$ cat src/rtl/v2_deque_client_arbiter_pkg.sv
// ----------------------------------------------------------------------------
// v2_deque_client_arbiter_pkg
//   Shared definitions for the deque client arbiter: controller op codes,
//   response status codes, arbiter FSM states and a small op-class helper.
// ----------------------------------------------------------------------------
package v2_deque_client_arbiter_pkg;

   // Controller op codes; all four 2-bit values are meaningful.
   typedef enum logic [1:0] {
      DQ_OP_ENQ_BACK  = 2'b00,
      DQ_OP_ENQ_FRONT = 2'b01,
      DQ_OP_DEQ_BACK  = 2'b10,
      DQ_OP_DEQ_FRONT = 2'b11
   } dq_op_e;

   // Response status returned to the client with every op.
   typedef enum logic [1:0] {
      DQ_ERR_NONE    = 2'd0,
      DQ_ERR_FULL    = 2'd1,
      DQ_ERR_EMPTY   = 2'd2,
      DQ_ERR_TIMEOUT = 2'd3
   } dq_err_e;

   // Arbiter FSM states.
   typedef enum logic [1:0] {
      ST_IDLE  = 2'd0,
      ST_ISSUE = 2'd1,
      ST_WAIT  = 2'd2,
      ST_RESP  = 2'd3
   } dq_state_e;

   // True for the two enqueue op codes.
   function automatic logic op_is_enq(input dq_op_e op);
      return (op == DQ_OP_ENQ_BACK) || (op == DQ_OP_ENQ_FRONT);
   endfunction

endpackage

$ cat src/rtl/v2_deque_client_arbiter_rr.sv
// ----------------------------------------------------------------------------
// v2_rr_arbiter
//   Combinational round-robin pick: the first requesting client at or after
//   rr_ptr, wrapping around.
//   req        in   [p_nclients]  request vector
//   rr_ptr     in   [p_idwidth]   highest-priority index
//   grant      out  [p_nclients]  one-hot grant (zero when nothing requests)
//   grant_idx  out  [p_idwidth]   index of the granted client
//   grant_val  out  1             some client is granted
// ----------------------------------------------------------------------------
module v2_rr_arbiter #(
   parameter int p_nclients = 4,
   parameter int p_idwidth  = $clog2(p_nclients)
) (
   input  logic [p_nclients-1:0] req,
   input  logic [p_idwidth-1:0]  rr_ptr,
   output logic [p_nclients-1:0] grant,
   output logic [p_idwidth-1:0]  grant_idx,
   output logic                  grant_val
);

   localparam logic [p_idwidth:0]    N_EXT   = (p_idwidth+1)'(p_nclients);
   localparam logic [p_nclients-1:0] ONE_LSB = p_nclients'(1);

   logic [p_idwidth:0]   sum_s;
   logic [p_idwidth-1:0] idx_s;

   // Scan offsets from the farthest to the nearest so the nearest requester
   // from rr_ptr is the last one written and therefore wins.
   always_comb begin
      sum_s     = '0;
      idx_s     = '0;
      grant_idx = '0;
      grant_val = 1'b0;
      for (int k = p_nclients - 1; k >= 0; k--) begin
         sum_s     = {1'b0, rr_ptr} + (p_idwidth+1)'(k);
         idx_s     = (sum_s >= N_EXT) ? p_idwidth'(sum_s - N_EXT) : p_idwidth'(sum_s);
         grant_idx = req[idx_s] ? idx_s : grant_idx;
         grant_val = grant_val | req[idx_s];
      end
      grant = grant_val ? (ONE_LSB << grant_idx) : '0;
   end

endmodule

$ cat src/rtl/v2_deque_client_arbiter.sv
// ----------------------------------------------------------------------------
// v2_deque_client_arbiter
//   Shares one deque controller between p_nclients requesters. One op is in
//   flight at a time: grant -> single-cycle controller req -> wait for the
//   matching cpl (or time out) -> hold the response until the client takes it.
//   Occupancy is mirrored locally so full/empty ops are rejected without
//   touching the controller.
//   clk, rst                 clock, async active-high reset
//   cli_req_val/rdy/op/data  per-client op request (rdy is a one-hot grant)
//   cli_resp_val/rdy         per-client response handshake (val one-hot)
//   cli_resp_data/err        shared response payload and status
//   *_req / *_cpl            controller op strobes and completions
//   enq_data                 data for either enqueue op
//   deq_back/front_data      controller dequeue results
//   count                    mirrored occupancy
// ----------------------------------------------------------------------------
module v2_deque_client_arbiter
   import v2_deque_client_arbiter_pkg::*;
#(
   parameter int p_nclients = 4,
   parameter int p_depth    = 32,
   parameter int p_bitwidth = 32,
   parameter int p_timeout  = 8,
   parameter int p_idwidth  = $clog2(p_nclients)
) (
   input  logic                                  clk,
   input  logic                                  rst,
   input  logic [p_nclients-1:0]                 cli_req_val,
   output logic [p_nclients-1:0]                 cli_req_rdy,
   input  logic [p_nclients-1:0][1:0]            cli_req_op,
   input  logic [p_nclients-1:0][p_bitwidth-1:0] cli_req_data,
   output logic [p_nclients-1:0]                 cli_resp_val,
   input  logic [p_nclients-1:0]                 cli_resp_rdy,
   output logic [p_bitwidth-1:0]                 cli_resp_data,
   output logic [1:0]                            cli_resp_err,
   output logic                                  enq_back_req,
   output logic                                  enq_front_req,
   output logic                                  deq_back_req,
   output logic                                  deq_front_req,
   input  logic                                  enq_back_cpl,
   input  logic                                  enq_front_cpl,
   input  logic                                  deq_back_cpl,
   input  logic                                  deq_front_cpl,
   output logic [p_bitwidth-1:0]                 enq_data,
   input  logic [p_bitwidth-1:0]                 deq_back_data,
   input  logic [p_bitwidth-1:0]                 deq_front_data,
   output logic [$clog2(p_depth+1)-1:0]          count
);

   localparam int CW = $clog2(p_depth + 1);
   localparam int TW = $clog2(p_timeout);
   localparam logic [CW-1:0]         CNT_FULL = CW'(p_depth);
   localparam logic [TW-1:0]         TMR_LAST = TW'(p_timeout - 1);
   localparam logic [p_idwidth-1:0]  ID_LAST  = p_idwidth'(p_nclients - 1);
   localparam logic [p_nclients-1:0] ONE_LSB  = p_nclients'(1);

   dq_state_e                 state_q,     state_d;
   logic [p_idwidth-1:0]      rr_ptr_q,    rr_ptr_d;
   logic [p_idwidth-1:0]      id_q,        id_d;
   dq_op_e                    op_q,        op_d;
   logic [p_bitwidth-1:0]     data_q,      data_d;
   logic [CW-1:0]             count_q,     count_d;
   logic [TW-1:0]             timer_q,     timer_d;
   logic [3:0]                req_q,       req_d;
   logic [p_nclients-1:0]     resp_val_q,  resp_val_d;
   logic [p_bitwidth-1:0]     resp_data_q, resp_data_d;
   dq_err_e                   resp_err_q,  resp_err_d;

   logic [p_nclients-1:0]     grant_s;
   logic [p_idwidth-1:0]      grant_idx_s;
   logic                      grant_val_s;
   logic [3:0]                cpl_s;

   v2_rr_arbiter #(
      .p_nclients (p_nclients),
      .p_idwidth  (p_idwidth)
   ) u_rr (
      .req       (cli_req_val),
      .rr_ptr    (rr_ptr_q),
      .grant     (grant_s),
      .grant_idx (grant_idx_s),
      .grant_val (grant_val_s)
   );

   // Completion and strobe vectors are both indexed by the op code.
   assign cpl_s         = {deq_front_cpl, deq_back_cpl, enq_front_cpl, enq_back_cpl};
   assign enq_back_req  = req_q[0];
   assign enq_front_req = req_q[1];
   assign deq_back_req  = req_q[2];
   assign deq_front_req = req_q[3];

   // Grant is only offered while idle; held low during reset as well.
   assign cli_req_rdy   = ((state_q == ST_IDLE) && !rst) ? grant_s : '0;
   assign cli_resp_val  = resp_val_q;
   assign cli_resp_data = resp_data_q;
   assign cli_resp_err  = resp_err_q;
   assign enq_data      = data_q;
   assign count         = count_q;

   // Next-state and next-output computation for the op sequencer.
   always_comb begin
      state_d     = state_q;
      rr_ptr_d    = rr_ptr_q;
      id_d        = id_q;
      op_d        = op_q;
      data_d      = data_q;
      count_d     = count_q;
      timer_d     = timer_q;
      req_d       = 4'b0000;
      resp_val_d  = resp_val_q;
      resp_data_d = resp_data_q;
      resp_err_d  = resp_err_q;
      case (state_q)
         ST_IDLE: begin
            if (grant_val_s) begin
               id_d   = grant_idx_s;
               op_d   = dq_op_e'(cli_req_op[grant_idx_s]);
               data_d = cli_req_data[grant_idx_s];
               if (op_is_enq(op_d) && (count_q == CNT_FULL)) begin
                  state_d     = ST_RESP;
                  resp_val_d  = grant_s;
                  resp_data_d = '0;
                  resp_err_d  = DQ_ERR_FULL;
               end else if (!op_is_enq(op_d) && (count_q == '0)) begin
                  state_d     = ST_RESP;
                  resp_val_d  = grant_s;
                  resp_data_d = '0;
                  resp_err_d  = DQ_ERR_EMPTY;
               end else begin
                  // The strobe is registered, so it lives exactly in ISSUE.
                  state_d = ST_ISSUE;
                  req_d   = 4'b0001 << op_d;
               end
            end else begin
               state_d = ST_IDLE;
            end
         end
         ST_ISSUE: begin
            state_d = ST_WAIT;
            timer_d = '0;
         end
         ST_WAIT: begin
            if (cpl_s[op_q]) begin
               state_d    = ST_RESP;
               resp_val_d = ONE_LSB << id_q;
               resp_err_d = DQ_ERR_NONE;
               if (op_is_enq(op_q)) begin
                  resp_data_d = '0;
                  count_d     = (count_q != CNT_FULL) ? count_q + CW'(1) : count_q;
               end else begin
                  resp_data_d = (op_q == DQ_OP_DEQ_BACK) ? deq_back_data : deq_front_data;
                  count_d     = (count_q != '0) ? count_q - CW'(1) : count_q;
               end
            end else if (timer_q == TMR_LAST) begin
               // Op is considered lost; occupancy is left untouched.
               state_d     = ST_RESP;
               resp_val_d  = ONE_LSB << id_q;
               resp_data_d = '0;
               resp_err_d  = DQ_ERR_TIMEOUT;
            end else begin
               timer_d = timer_q + TW'(1);
            end
         end
         ST_RESP: begin
            if (cli_resp_rdy[id_q]) begin
               state_d     = ST_IDLE;
               resp_val_d  = '0;
               resp_data_d = '0;
               resp_err_d  = DQ_ERR_NONE;
               rr_ptr_d    = (id_q == ID_LAST) ? '0 : id_q + p_idwidth'(1);
            end else begin
               state_d = ST_RESP;
            end
         end
         default: begin
            state_d    = ST_IDLE;
            resp_val_d = '0;
         end
      endcase
   end

   // State and registered-output flops.
   always_ff @(posedge clk or posedge rst) begin
      if (rst) begin
         state_q     <= ST_IDLE;
         rr_ptr_q    <= '0;
         id_q        <= '0;
         op_q        <= DQ_OP_ENQ_BACK;
         data_q      <= '0;
         count_q     <= '0;
         timer_q     <= '0;
         req_q       <= 4'b0000;
         resp_val_q  <= '0;
         resp_data_q <= '0;
         resp_err_q  <= DQ_ERR_NONE;
      end else begin
         state_q     <= state_d;
         rr_ptr_q    <= rr_ptr_d;
         id_q        <= id_d;
         op_q        <= op_d;
         data_q      <= data_d;
         count_q     <= count_d;
         timer_q     <= timer_d;
         req_q       <= req_d;
         resp_val_q  <= resp_val_d;
         resp_data_q <= resp_data_d;
         resp_err_q  <= resp_err_d;
      end
   end

endmodule

$ cat config.mk
export PLATFORM = asap7
export DESIGN_NAME = v2_deque_client_arbiter
export DESIGN_NICKNAME = d
export VERILOG_FILES = /design/src/rtl/v2_deque_client_arbiter_pkg.sv /design/src/rtl/v2_deque_client_arbiter_rr.sv /design/src/rtl/v2_deque_client_arbiter.sv
export SDC_FILE = /design/constraint.sdc
export NUM_CORES = 1
export LEC_CHECK = 0
export ABC_CLOCK_PERIOD_IN_PS = 220
export BUFFER_PORTS_ARGS = -buffer_cell BUFx2_ASAP7_75t_R
export CAP_MARGIN = 15
export CORE_MARGIN = 3
export CORE_UTILIZATION = 46
export CORNER = BC
export DETAILED_ROUTE_END_ITERATION = 7
export PLACE_DENSITY = 0.8
export SLEW_MARGIN = 20
export SYNTH_ARGS = -nofsm -noshare
export SYNTH_HDL_FRONTEND = slang
export SYNTH_SLANG_ARGS = --single-unit
$ cat constraint.sdc
# times in ps, capacitances in fF
create_clock -name clk -period 220 [get_ports clk]
set_input_delay 22 -clock clk [delete_from_list [all_inputs] [get_ports clk]]
set_output_delay 22 -clock clk [all_outputs]
set_load 1 [all_outputs]
Yosys cells after proc, flatten, opt, wreduce, memory -nomap -nowiden
Index checks and enable logic that the tools add are counted.
{"block": "totals", "ff_bits": 91, "inputBits": 214, "wordCells": 142}
{"block": "op_classes", "n_addsub": 11, "n_lt_le_gt_ge": 11, "eq_ne": 17, "n_shift": 3, "mux": 66, "bitwise": 3, "reduce_logical": 20}
{"op": "two-way mux 32 bit", "count": 9}
{"op": "one-hot mux 32 bit (3 select lines)", "count": 1}
{"op": "binary-select mux 32 bit (select 2 bit)", "count": 1}
{"op": "two-way mux 4 bit", "count": 12}
{"op": "two-way mux 2 bit", "count": 21}
{"op": "< comparator 2 x 3 -> 1 bit, second input constant", "count": 7}
{"op": "two-way mux 6 bit", "count": 3}
{"op": "binary-select mux 1 bit (select 2 bit)", "count": 6}
{"op": "one-hot mux 4 bit (3 select lines)", "count": 1}
{"op": "left shift 1 x 2 -> 4 bit, first input constant", "count": 3}
{"op": ">= comparator 3 bit, second input constant", "count": 3}
{"op": "== test 2 bit, second input constant", "count": 4}
{"op": "!= test 2 bit, second input constant", "count": 4}
{"op": "one-hot mux 2 bit (4 select lines)", "count": 1}
{"op": "subtractor 2 x 1 -> 2 bit, second input constant", "count": 4}
{"op": "adder 2 x 2 -> 3 bit, second input constant", "count": 2}
{"op": "adder 6 x 1 -> 6 bit, second input constant", "count": 1}
{"op": "== test 2 x 1 -> 1 bit, second input constant", "count": 3}
{"op": "== test 6 bit, second input constant", "count": 1}
{"op": "logical NOT 2 bit", "count": 3}
{"op": "logical NOT 6 bit", "count": 1}
{"op": "two-way mux 1 bit", "count": 6}
{"op": "two-way mux 3 bit", "count": 2}
{"op": "!= test 6 bit, second input constant", "count": 1}
{"op": "other kinds (23)", "count": 31}

Depth between registers and ports, before layout
Gate-level depths: netlist of the first run.
{"block": "logic_depth", "word_depth": 19, "depth_mapped": 10}

Modules after synthesis
A second synthesis of the first run with hierarchy kept.
{"block": "unflattened", "hier_cells": 727, "area_unflattened_um2": 90.396}
{"mod": "v2_deque_client_arbiter", "n_inst": 1, "cells_each": 698, "area_per_inst_um2": 87.145, "seq_area_each_um2": 34.496}
{"mod": "v2_rr_arbiter", "n_inst": 1, "cells_each": 29, "area_per_inst_um2": 3.251, "seq_area_each_um2": 0.000}

Least setup slack after synthesis of the first run
No wires, ideal clock.
{"block": "synth_path", "path_type": "register -> register", "startpoint": "register count_q[2], in the netlist count[2]", "endpoint": "register resp_data_q[0], in the netlist cli_resp_data[0]", "setup_time_ps": 14.6, "t_arrival_ps": 228.7, "slack_ps": -23.4, "stages_incl_launch_ff": 9, "path_buffers": 1, "period_less_slack_ps": 243.4, "cell_sequence": "DFFASRHQNx1 AND5x1 AND2x2 OA211x2 OA221x2 AO21x2 NOR3x2 BUFx6f AO21x2"}
{"block": "synth_via", "elab_chain_cells": 5}
{"item": "start, declared", "line": "v2_deque_client_arbiter.sv:62", "source": "logic [CW-1:0] count_q, count_d;"}
{"item": "start signal, assigned", "line": "v2_deque_client_arbiter.sv:202", "source": "count_q <= count_d;"}
{"item": "== test 6 bit", "line": "v2_deque_client_arbiter.sv:119", "source": "if (op_is_enq(op_d) && (count_q == CNT_FULL)) begin"}
{"item": "logical AND 1 bit", "line": "v2_deque_client_arbiter.sv:119"}
{"item": "two-way mux 32 bit", "line": "v2_deque_client_arbiter.sv:119"}
{"item": "two-way mux 32 bit", "line": "v2_deque_client_arbiter.sv:115", "source": "if (grant_val_s) begin"}
{"item": "one-hot mux 32 bit (3 select lines)", "line": "v2_deque_client_arbiter.sv:113", "source": "case (state_q)"}
{"item": "end signal, assigned", "line": "v2_deque_client_arbiter.sv:206", "source": "resp_data_q <= resp_data_d;"}
{"item": "end, declared", "line": "v2_deque_client_arbiter.sv:66", "source": "logic [p_bitwidth-1:0] resp_data_q, resp_data_d;"}
Several ways; a longest one is shown, not always the timed one. The select of a mux whose other input is x is not followed.
A chain may end at the register's enable or synchronous reset.

Worst setup path after layout of the first run
{"block": "layout_path", "startpoint": "register rr_ptr_q[1]", "endpoint": "output cli_req_rdy[1]"}
{"block": "layout_via", "elab_chain_cells": 12}
{"item": "start, declared", "line": "v2_deque_client_arbiter.sv:58", "source": "logic [p_idwidth-1:0] rr_ptr_q, rr_ptr_d;"}
{"item": "start signal, assigned", "line": "v2_deque_client_arbiter.sv:198", "source": "rr_ptr_q <= rr_ptr_d;"}
{"item": "adder 2 x 2 -> 3 bit", "line": "v2_deque_client_arbiter_rr.sv:36", "source": "sum_s = {1'b0, rr_ptr} + (p_idwidth+1)'(k);"}
{"item": ">= comparator 3 bit / subtractor 2 x 1 -> 2 bit (equally long branches)", "line": "v2_deque_client_arbiter_rr.sv:37", "source": "idx_s = (sum_s >= N_EXT) ? p_idwidth'(sum_s - N_EXT) : p_idwidth'(sum_s);"}
{"item": "two-way mux 2 bit", "line": "v2_deque_client_arbiter_rr.sv:37"}
{"item": "binary-select mux 1 bit (select 2 bit)", "line": "v2_deque_client_arbiter_rr.sv:38, v2_deque_client_arbiter_rr.sv:39"}
{"item": "two-way mux 1 bit (implied by the code)", "line": "v2_deque_client_arbiter_rr.sv:38, v2_deque_client_arbiter_rr.sv:39"}
{"item": "two-way mux 2 bit (4 in a row)", "line": "v2_deque_client_arbiter_rr.sv:38", "source": "grant_idx = req[idx_s] ? idx_s : grant_idx;"}
{"item": "left shift 1 x 2 -> 4 bit", "line": "v2_deque_client_arbiter_rr.sv:41", "source": "grant = grant_val ? (ONE_LSB << grant_idx) : '0;"}
{"item": "two-way mux 4 bit (*)", "line": "v2_deque_client_arbiter_rr.sv:41"}
{"item": "two-way mux 4 bit (*)", "line": "v2_deque_client_arbiter.sv:93", "source": "assign cli_req_rdy = ((state_q == ST_IDLE) && !rst) ? grant_s : '0;"}
{"item": "end, declared", "line": "v2_deque_client_arbiter.sv:29", "source": "output logic [p_nclients-1:0] cli_req_rdy,"}
Mark *: on every way between the ends. The rest lies on a longest branch, timed or not. The select of a mux whose other input is x is not followed.

==> reports/qor.csv, run 1 <==
metric;value;unit
die_h;20.2;µm
cts_made_buffers;9;
drc_errors;0;
fmax;3690;MHz
start_util;47.5;%
detail_route.wl_per_cell;2.55;µm
slew_violations;0;
htree_levels;3;
setup_viol;81;
layout.nets;1442;
ir_drop;10300;µV
antenna_left;0;
syn_inst;691;
critPathLaunchType;register;
area_growth;50.5;%
p_per_area;37100;nW/µm²
skew;4.52;ps
crit_slowest_cell;DFFASRHQNx1;
grt_usage;9.42;%
port_buffers;297;
place.gp.congestion;0.571;
clock_path_buffers;2;
m2_length;982;µm
drt-initial-drc-count;192;
yosys_warnings;1;
seq_area_frac_synth;37.4;%
num_rows;51;
period_minus_slack;271;ps
layout_commonest_cell;BUFx2;
clk_pin_slew;22;ps
status;finished with violations;
dpl.hpwl;2660;µm
grt_pass1_wl;4790;µm
cp.required;198;ps
overflow;0;
avgViaCountPerCell;6.86;
post-route-util;71.5;%
ys_ff_latch;91;
leakage;78.0;nW
grt_setup_unrepaired;yes;
path_class;reg2out;
synth_area;92.1;µm²
core-area;194;µm²
crit_path_cell_trace;BUFx3 > OA211x2 > BUFx3 > OAI21x1 > BUFx3 > BUFx6f > BUFx12f > AND3x1 > BUFx3;
ys_types;40;
cts-root-buf;BUFx4;
wl;3400;µm
slew-limit-headroom;59.6;%
critPathMaxStageDelay;54;ps
violations;setup timing;
finalCritPeriodShare;123;%
final_cell_mix;BUFx2 (375), INVx1 (93), DFFASRHQNx1 (91), TIEHIx1 (91), AO21x1 (71);
die_width;20.2;µm
worstHoldPathType;in2reg;
cts_tree;built;
whs_path_depth;3;
diodes;0;
drtPass1Iterations;4;
cap_violations;0;
cts.sinks;91;
wl_m3;1440;µm
holdWs;2.88;ps
vias;9156;
cp_data_arrival_time;249;ps
setup_slack;-50.8;ps
dieArea;406;µm²
final-hold-violation-count;0;
io_pins;298;
syn_avg_cell_area;0.133;µm²
grt_max_degree;62;
grt_pass1_vias;8440;
dr_wl_m4;538;µm
layout-drive-gt1-share;57.3;%
crit_fanout;4;
post-place-ws;-24.4;ps
crit_path_frequent_cell;BUFx3;
clock_latency;51;ps
r2r_cells;11;
tightest_slew;129;ps
worst_setup_path_end_kind;primary output;
==> state kept, by name (all words and copies together), names as in the netlist <==
register,flops
cli_resp_data,32
enq_data,32
count,6
cli_resp_val,4
req_q,4
timer_q,3
cli_resp_err,2
id_q,2
op_q,2
rr_ptr_q,2
state_q,2
==> cells by family after synthesis <==
family / synth area share [%]
fa+ha+maj: 0.222
other cells: 0.0475
xor+xnor: 1.39
simple gates: 18.7
compound gates: 33.1
buf+inv: 9.13
flops: 37.4
==> power by group <==
| part | switching (W) | leakage (nW) | total [W] | internal, W |
|---|---|---|---|---|
| sequential | 0.000232 | 10.0 | 0.00125 | 0.00102 |
| clock | 0.000240 | 1.55 | 0.000419 | 0.000179 |
| combinational | 0.00161 | 66.4 | 0.00348 | 0.00187 |
==> synthesized netlist by cell type, drive strengths merged <==
library cell  instances  share of area, %
AO21                104                10
INV                  98               4.7
DFFASRHQN            91                37
AND2                 82               7.9
BUF                  48               4.4
AOI21                35               4.4
NOR2                 34               3.2
OAI22                32               5.1
AO222                31               5.9
NAND2                23               2.2
OA21                 15               1.7
OA211                13               1.6
AND3                 11               1.0
OR2                  11               1.0
OR3                  10              0.95
OR4                  10               1.1
AND4                  7              0.78
AO221                 5              0.81
XNOR2                 5              0.87
AO22                  4              0.57
OAI21                 4              0.51
AOI211                3              0.57
XOR2                  3              0.52
AOI221                2              0.44
AOI22                 2              0.32
AND5                  1              0.13
AO31                  1              0.25
AO32                  1              0.13
AO33                  1              0.16
FA                    1              0.22
NOR3                  1              0.32
OA221                 1              0.25
TIEHI                 1             0.047
==> area by class of cell <==
cell class / count / area, µm²
Clock buffer: 11 / 1.39
Clock inverter: 5 / 0.510
Fill cell: 927 / 55.4
Inverter: 98 / 4.36
Multi-Input combinational cell: 454 / 51.2
Sequential cell: 91 / 34.5
Tap cell: 102 / 2.97
Tie cell: 91 / 3.98
Timing Repair Buffer: 482 / 39.7
==> stage by stage <==
step	total power [W]	instances	area, µm²	TNS, ps
finish	0.00515	1334	139	-3121
global route	0.00533	1334	139	-3618
CTS	0.00506	1307	136	-2759
detailed placement	0.00441	1200	125	-1463
global placement	0.00438	1200	125	-1268
floorplan	0.00359	781	97.1	-827
==> layer usage <==
| metal | track usage (%) | share of wire, % |
|---|---|---|
| M3 | 16.5 | 42 |
| M2 | 16.7 | 29 |
| M7 | 0 | 0 |
| M6 | 0 | 0 |
| M4 | 6.23 | 16 |
| M5 | 7.61 | 13 |
==> what timing repair did <==
item	CTS	global route
setup endpoints to repair	81	81
pin swaps	23	27
gates resized for setup	58	12
cloned	6	1
setup buffers	16	14
endpoints found under the hold margin	116	13
hold buffers	69	13
==> path summary, 6_finish.rpt <==
path,start,endpoint,slack [ps]
worst max-delay path,rr_ptr_q[1],cli_req_rdy[1],-51
worst min register to register,cli_resp_data[31],cli_resp_data[31],52
max in group asynchronous,rst,id_q[0],179
min in group asynchronous,rst,cli_resp_val[2],4
worst min-delay path,cli_req_data[106],enq_data[10],3
worst max register to register,rr_ptr_q[1],cli_resp_val[1],-48
==> worst max-delay path, delay by kind of cell (launching register included) <==
family	cells	cell delay [ps]
buffers and inverters	6	91
DFF	1	54
AOI/OAI and AO/OA	2	33
and+or+nand+nor	1	18
Note: power is estimated with default switching activity, not from simulation.
==> inputs of run 2 (changes only) <==
Settings changed: PLACE_DENSITY 0.8 to 0.87.
==> reports/qor.csv, run 2 (synthesis gave the netlist of run 1 again) <==
metric;value;unit;change
drc_errors;0;;unchanged
p_per_area;37000;nW/µm²;was 37100 nW/µm²
m2_length;934;µm;was 982 µm
vias;9269;;was 9156
placedCellCount;1204;;was 1200
cts-root-buf;BUFx4;;unchanged
cts_made_buffers;9;;unchanged
worstReg2RegStart;rr_ptr_q[1];;unchanged
clock_path_buffers;2;;unchanged
die_h;20.2;µm;unchanged
status;finished with violations;;unchanged
clk_pin_slew;22;ps;about the same
slew-limit-headroom;60.3;%;was 59.6%
slew_violations;0;;unchanged
layout.nets;1442;;unchanged
grt_pass1_wl;4900;µm;was 4790 µm
overflow;0;;unchanged
period_minus_slack;269;ps;was 271 ps
layout.cells.non_filler;1334;;unchanged
dr.max_layer_used;M5;;
fmax;3720;MHz;was 3690 MHz
htree_levels;3;;unchanged
r2r_cells;10;;was 11
worstReg2RegEnd;cli_resp_val[3];;was cli_resp_val[1]
cts.sinks;91;;unchanged
antenna_left;0;;unchanged
cts_tree;built;;unchanged
worstHoldPathType;in2reg;;unchanged
io_pins;298;;unchanged
finalCritPeriodShare;122;%;was 123%
core-area;194;µm²;unchanged
worstHoldStart;cli_req_data[109];;was cli_req_data[106]
worstHoldEndpoint;enq_data[13];;was enq_data[10]
drt-initial-drc-count;165;;was 192
worst_setup_path_end_kind;primary output;;unchanged
ir_drop;12400;µV;was 10300 µV
start_util;47.5;%;unchanged
post-route-util;70.8;%;was 71.5%
place.gp.congestion;0.557;;was 0.571
grt_max_degree;40;;was 62
setup_viol;81;;unchanged
wl;3460;µm;was 3400 µm
die_width;20.2;µm;unchanged
final_cell_mix;BUFx2 (378), INVx1 (94), DFFASRHQNx1 (91), TIEHIx1 (91), AO21x1 (71);;was BUFx2 (375), INVx1 (93), DFFASRHQNx1 (91), TIEHIx1 (91), AO21x1 (71)
layout_commonest_cell;BUFx2;;unchanged
path_class;reg2out;;unchanged
grt_pass1_vias;8690;;was 8440
port_buffers;297;;unchanged
num_rows;51;;unchanged
violations;setup timing;;unchanged
holdWs;2.51;ps;was 2.88 ps
critPathLaunchType;register;;unchanged
power;0.00508;W;was 0.00515 W
area_growth;49.1;%;was 50.5%
cp.required;198;ps;about the same
final-hold-violation-count;0;;unchanged
cap_violations;0;;unchanged
dieArea;406;µm²;unchanged
dr_wl_m4;571;µm;was 538 µm
whs_path_depth;3;;unchanged
rrSetupSlack;-45;ps;was -48 ps
avgViaCountPerCell;6.95;;was 6.86
crit_fanout;3;;was 4
skew;3.61;ps;was 4.52 ps
grt_usage;9.64;%;was 9.42%
dpl.hpwl;2700;µm;was 2660 µm
detail_route.wl_per_cell;2.59;µm;was 2.55 µm
drtPass1Iterations;4;;unchanged
diodes;0;;unchanged
grt_setup_unrepaired;yes;;unchanged
layout-drive-gt1-share;57.4;%;was 57.3%
wl_m3;1470;µm;was 1440 µm
setup_slack;-48.6;ps;was -50.8 ps
leakage;76.1;nW;was 78.0 nW
clock_latency;49;ps;was 51 ps
cp_data_arrival_time;247;ps;was 249 ps
tightest_slew;127;ps;was 129 ps
[run 2: final cells by class]
class,count,area (µm²)
Clock buffer,10,1.15
Clock inverter,6,0.554
Fill cell,883,56.7
Inverter,98,4.34
Multi-Input combinational cell,456,50.6
Sequential cell,91,34.5
Tap cell,102,2.97
Tie cell,91,3.98
Timing Repair Buffer,480,39.2
[run 2: what timing repair did]
item                       in CTS  in global routing
resized for setup              47                 10
setup buffers                  18                  5
hold buffers                   65                 18
pin swaps                      18                  9
gates cloned                    9                  1
hold endpoints to repair       75                 17
setup endpoints to repair      81                 81
[run 2: worst max-delay path: stages, from the launching register on]
cell and delay (ps):
DFFASRHQNx1 49, BUFx3 19, AND2x4 14, AO21x2 20, AO221x2 27, BUFx6f 15, AND2x4 13, BUFx6f 11
AND3x1 11, BUFx3 14
[run 2: worst max-delay path by stage]
stage	start	to	cells after the start
floorplan	rr_ptr_q[1]	cli_resp_data[0]	9
global placement	rr_ptr_q[1]	cli_resp_val[3]	10
detailed placement	rr_ptr_q[1]	cli_resp_val[1]	10
CTS	rr_ptr_q[1]	cli_req_rdy[0]	9
global route	rr_ptr_q[1]	cli_req_rdy[0]	9
finish	rr_ptr_q[1]	cli_req_rdy[0]	9
[run 2: metrics by stage]
step | setup TNS [ps] | worst slack, ps | area, µm²
6_report | -2983 | -48.6 | 137
4_1_cts | -2529 | -46.9 | 136
2_1_floorplan | -827 | -20.1 | 97.1
3_5_place_dp | -1561 | -28.0 | 125
5_1_grt | -3527 | -56.7 | 137
3_3_place_gp | -1176 | -21.6 | 125
[run 2: report_power, final]
group	total [W]	internal [W]	switching, W
sequential	0.00125	0.00102	0.000233
combinational	0.00344	0.00183	0.00161
clock	0.000384	0.000148	0.000236
[run 2: metal layers]
| metal | up-vias | global-route usage (%) |
|---|---|---|
| M7 | - | 0 |
| M3 | 864 | 17.7 |
| M5 | 0 | 7.67 |
| M1 | 3392 | - |
| M6 | 0 | 0 |
| M4 | 251 | 5.82 |
| M2 | 4762 | 16.9 |
==> inputs of run 3 (changes only) <==
Settings changed: CORE_UTILIZATION 46 to 29, PLACE_DENSITY 0.87 to 0.62.
==> reports/qor.csv, run 3 (synthesis gave the netlist of run 1 again) <==
metric;value;unit;change
status;finished with violations;;unchanged
violations;setup timing;;unchanged
final-hold-violation-count;0;;unchanged
worstReg2RegStart;rr_ptr_q[1];;unchanged
port_buffers;297;;unchanged
period_minus_slack;262;ps;was 269 ps
slew-limit-headroom;55.5;%;was 60.3%
gr-usage-m3;13.0;%;was 17.7%
leakage;77.5;nW;was 76.1 nW
m2_length;1100;µm;was 934 µm
p_per_area;36900;nW/µm²;was 37000 nW/µm²
clock_path_buffers;2;;unchanged
avgViaCountPerCell;6.55;;was 6.95
clock_latency;50;ps;was 49 ps
layout.nets;1447;;was 1442
num_rows;65;;was 51
grt_usage;7.22;%;was 9.64%
path_depth;10;;was 9
skew;3.67;ps;was 3.61 ps
grt_max_degree;44;;was 40
top_usage_layer;M2;;was M3
final_area;139;µm²;was 137 µm²
rrSetupSlack;-42;ps;was -45 ps
worstReg2RegEnd;cli_resp_err[0];;was cli_resp_val[3]
finalCritPeriodShare;119;%;was 122%
drt-initial-drc-count;193;;was 165
path_class;reg2reg;;was reg2out
worst_setup_path_end_kind;register;;was primary output
core-area;312;µm²;was 194 µm²
dieArea;568;µm²;was 406 µm²
setup_viol;81;;unchanged
dpl_cell_area;126;µm²;was 125 µm²
whs_path_depth;3;;unchanged
critPathMaxStageDelay;49;ps;about the same
htree_levels;3;;unchanged
fmax;3810;MHz;was 3720 MHz
slew_violations;0;;unchanged
r2r_cells;10;;unchanged
final_cell_mix;BUFx2 (372), INVx1 (94), DFFASRHQNx1 (91), TIEHIx1 (91), AO21x1 (71);;was BUFx2 (378), INVx1 (94), DFFASRHQNx1 (91), TIEHIx1 (91), AO21x1 (71)
cp.required;265;ps;was 198 ps
dr_wl_m4;540;µm;was 571 µm
fillCellCount;1616;;was 883
fin_tns_setup;-2714;ps;was -2983 ps
die_width;23.8;µm;was 20.2 µm
grt_pass1_vias;8377;;was 8690
drtPass1Iterations;4;;unchanged
start_util;29.6;%;was 47.5%
tightest_slew;142;ps;was 127 ps
layout_commonest_cell;BUFx2;;unchanged
cts-root-buf;BUFx4;;unchanged
grt_pass1_wl;5010;µm;was 4900 µm
setup_slack;-42.3;ps;was -48.6 ps
clk_pin_slew;20;ps;was 22 ps
cap_violations;0;;unchanged
antenna_left;0;;unchanged
crit_buf_inv;3;;was 4
overflow;0;;unchanged
crit_fanout;7;;was 3
crit_start;rr_ptr_q[1];;unchanged
vias;8942;;was 9269
diodes;0;;unchanged
cts_tree;built;;unchanged
worstHoldPathType;in2reg;;unchanged
drc_errors;0;;unchanged
place.gp.congestion;0.593;;was 0.557
cts.sinks;91;;unchanged
crit_path_cell_trace;BUFx3 > AND2x4 > AO21x2 > AO221x2 > BUFx6f > AO22x1 > AO21x2 > BUFx6f > OR4x1 > OA211x2;;was BUFx3 > AND2x4 > AO21x2 > AO221x2 > BUFx6f > AND2x4 > BUFx6f > AND3x1 > BUFx3
crit_slowest_cell;DFFASRHQNx1;;unchanged
area_growth;51.0;%;was 49.1%
power;0.00514;W;was 0.00508 W
io_pins;298;;unchanged
die_h;23.8;µm;was 20.2 µm
grt_setup_unrepaired;yes;;unchanged
layout-drive-gt1-share;57.6;%;was 57.4%
endpoint;cli_resp_err[0];;was cli_req_rdy[0]
cp_data_arrival_time;307;ps;was 247 ps
wl;3540;µm;was 3460 µm
detail_route.wl_per_cell;2.59;µm;about the same
cts_made_buffers;9;;unchanged
wl_m3;1500;µm;was 1470 µm
critPathLaunchType;register;;unchanged
crit_family;compound AO/OA/AOI/OAI gates;;was buffers and inverters
grt.m4_usage;5.01;%;was 5.82%
grt_util_m2;13.2;%;was 16.9%
ir_drop;9060;µV;was 12400 µV
dpl.hpwl;2780;µm;was 2700 µm
run 3: report_power, final:
group	switching [W]	internal, W
clock	0.000217	0.000159
combinational	0.00163	0.00189
sequential	0.000225	0.00102
run 3: worst min-delay path by stage:
stage	start	end	slack (ps)
3_5_place_dp	rst	state_q[1]	42
6_report	cli_req_data[31]	enq_data[31]	4
4_1_cts	cli_req_data[108]	enq_data[12]	0.02
3_3_place_gp	rst	state_q[1]	44
2_1_floorplan	deq_front_data[30]	cli_resp_data[30]	38
5_1_grt	cli_req_data[99]	enq_data[3]	0.09
run 3: metrics by stage:
| step | setup WS, ps | std cells | utilization, % | hold slack [ps] |
|---|---|---|---|---|
| detailed placement | -29.0 | 1236 | 40.4 | 42.0 |
| global placement | -25.3 | 1236 | 40.4 | 44.0 |
| CTS | -38.0 | 1351 | 44.0 | 0.0188 |
| finish | -42.3 | 1365 | 44.6 | 4.01 |
| global route | -46.7 | 1365 | 44.6 | 0.0885 |
| floorplan | -20.1 | 781 | - | 37.7 |
run 3: area by class of cell:
| cell class | instances | area (µm²) | area share [%] |
|---|---|---|---|
| repair buffers | 485 | 40.2 | 28.9 |
| flip-flops and latches | 91 | 34.5 | 24.8 |
| clock inverters | 3 | 0.277 | 0.199 |
| well taps | 130 | 3.79 | 2.73 |
| multi-input cells | 456 | 50.7 | 36.4 |
| clock buffers | 11 | 1.33 | 0.954 |
| tie cells | 91 | 3.98 | 2.86 |
| inverters | 98 | 4.34 | 3.12 |
run 3: routing by layer:
metal	vias to the layer above	part of all wire, %
M1	3400	-
M2	4743	31
M3	575	43
M4	224	15
M5	0	11
M6	0	0
M7	-	0
run 3: worst reg2reg max path, delay by kind of cell (launching register included):
kind	cells	stage delay (ps)
buffers and inverters	3	51
DFF	1	49
AOI/OAI and AO/OA	5	119
and+or+nand+nor	2	39
run 3: timing repair:
action / CTS / global route
gates resized for setup: 43 / 27
cloned: 10 / 1
setup buffers: 21 / 8
hold endpoints to repair: 78 / 9
setup endpoints to repair: 81 / 83
hold buffers: 70 / 9
pin swaps: 19 / 20
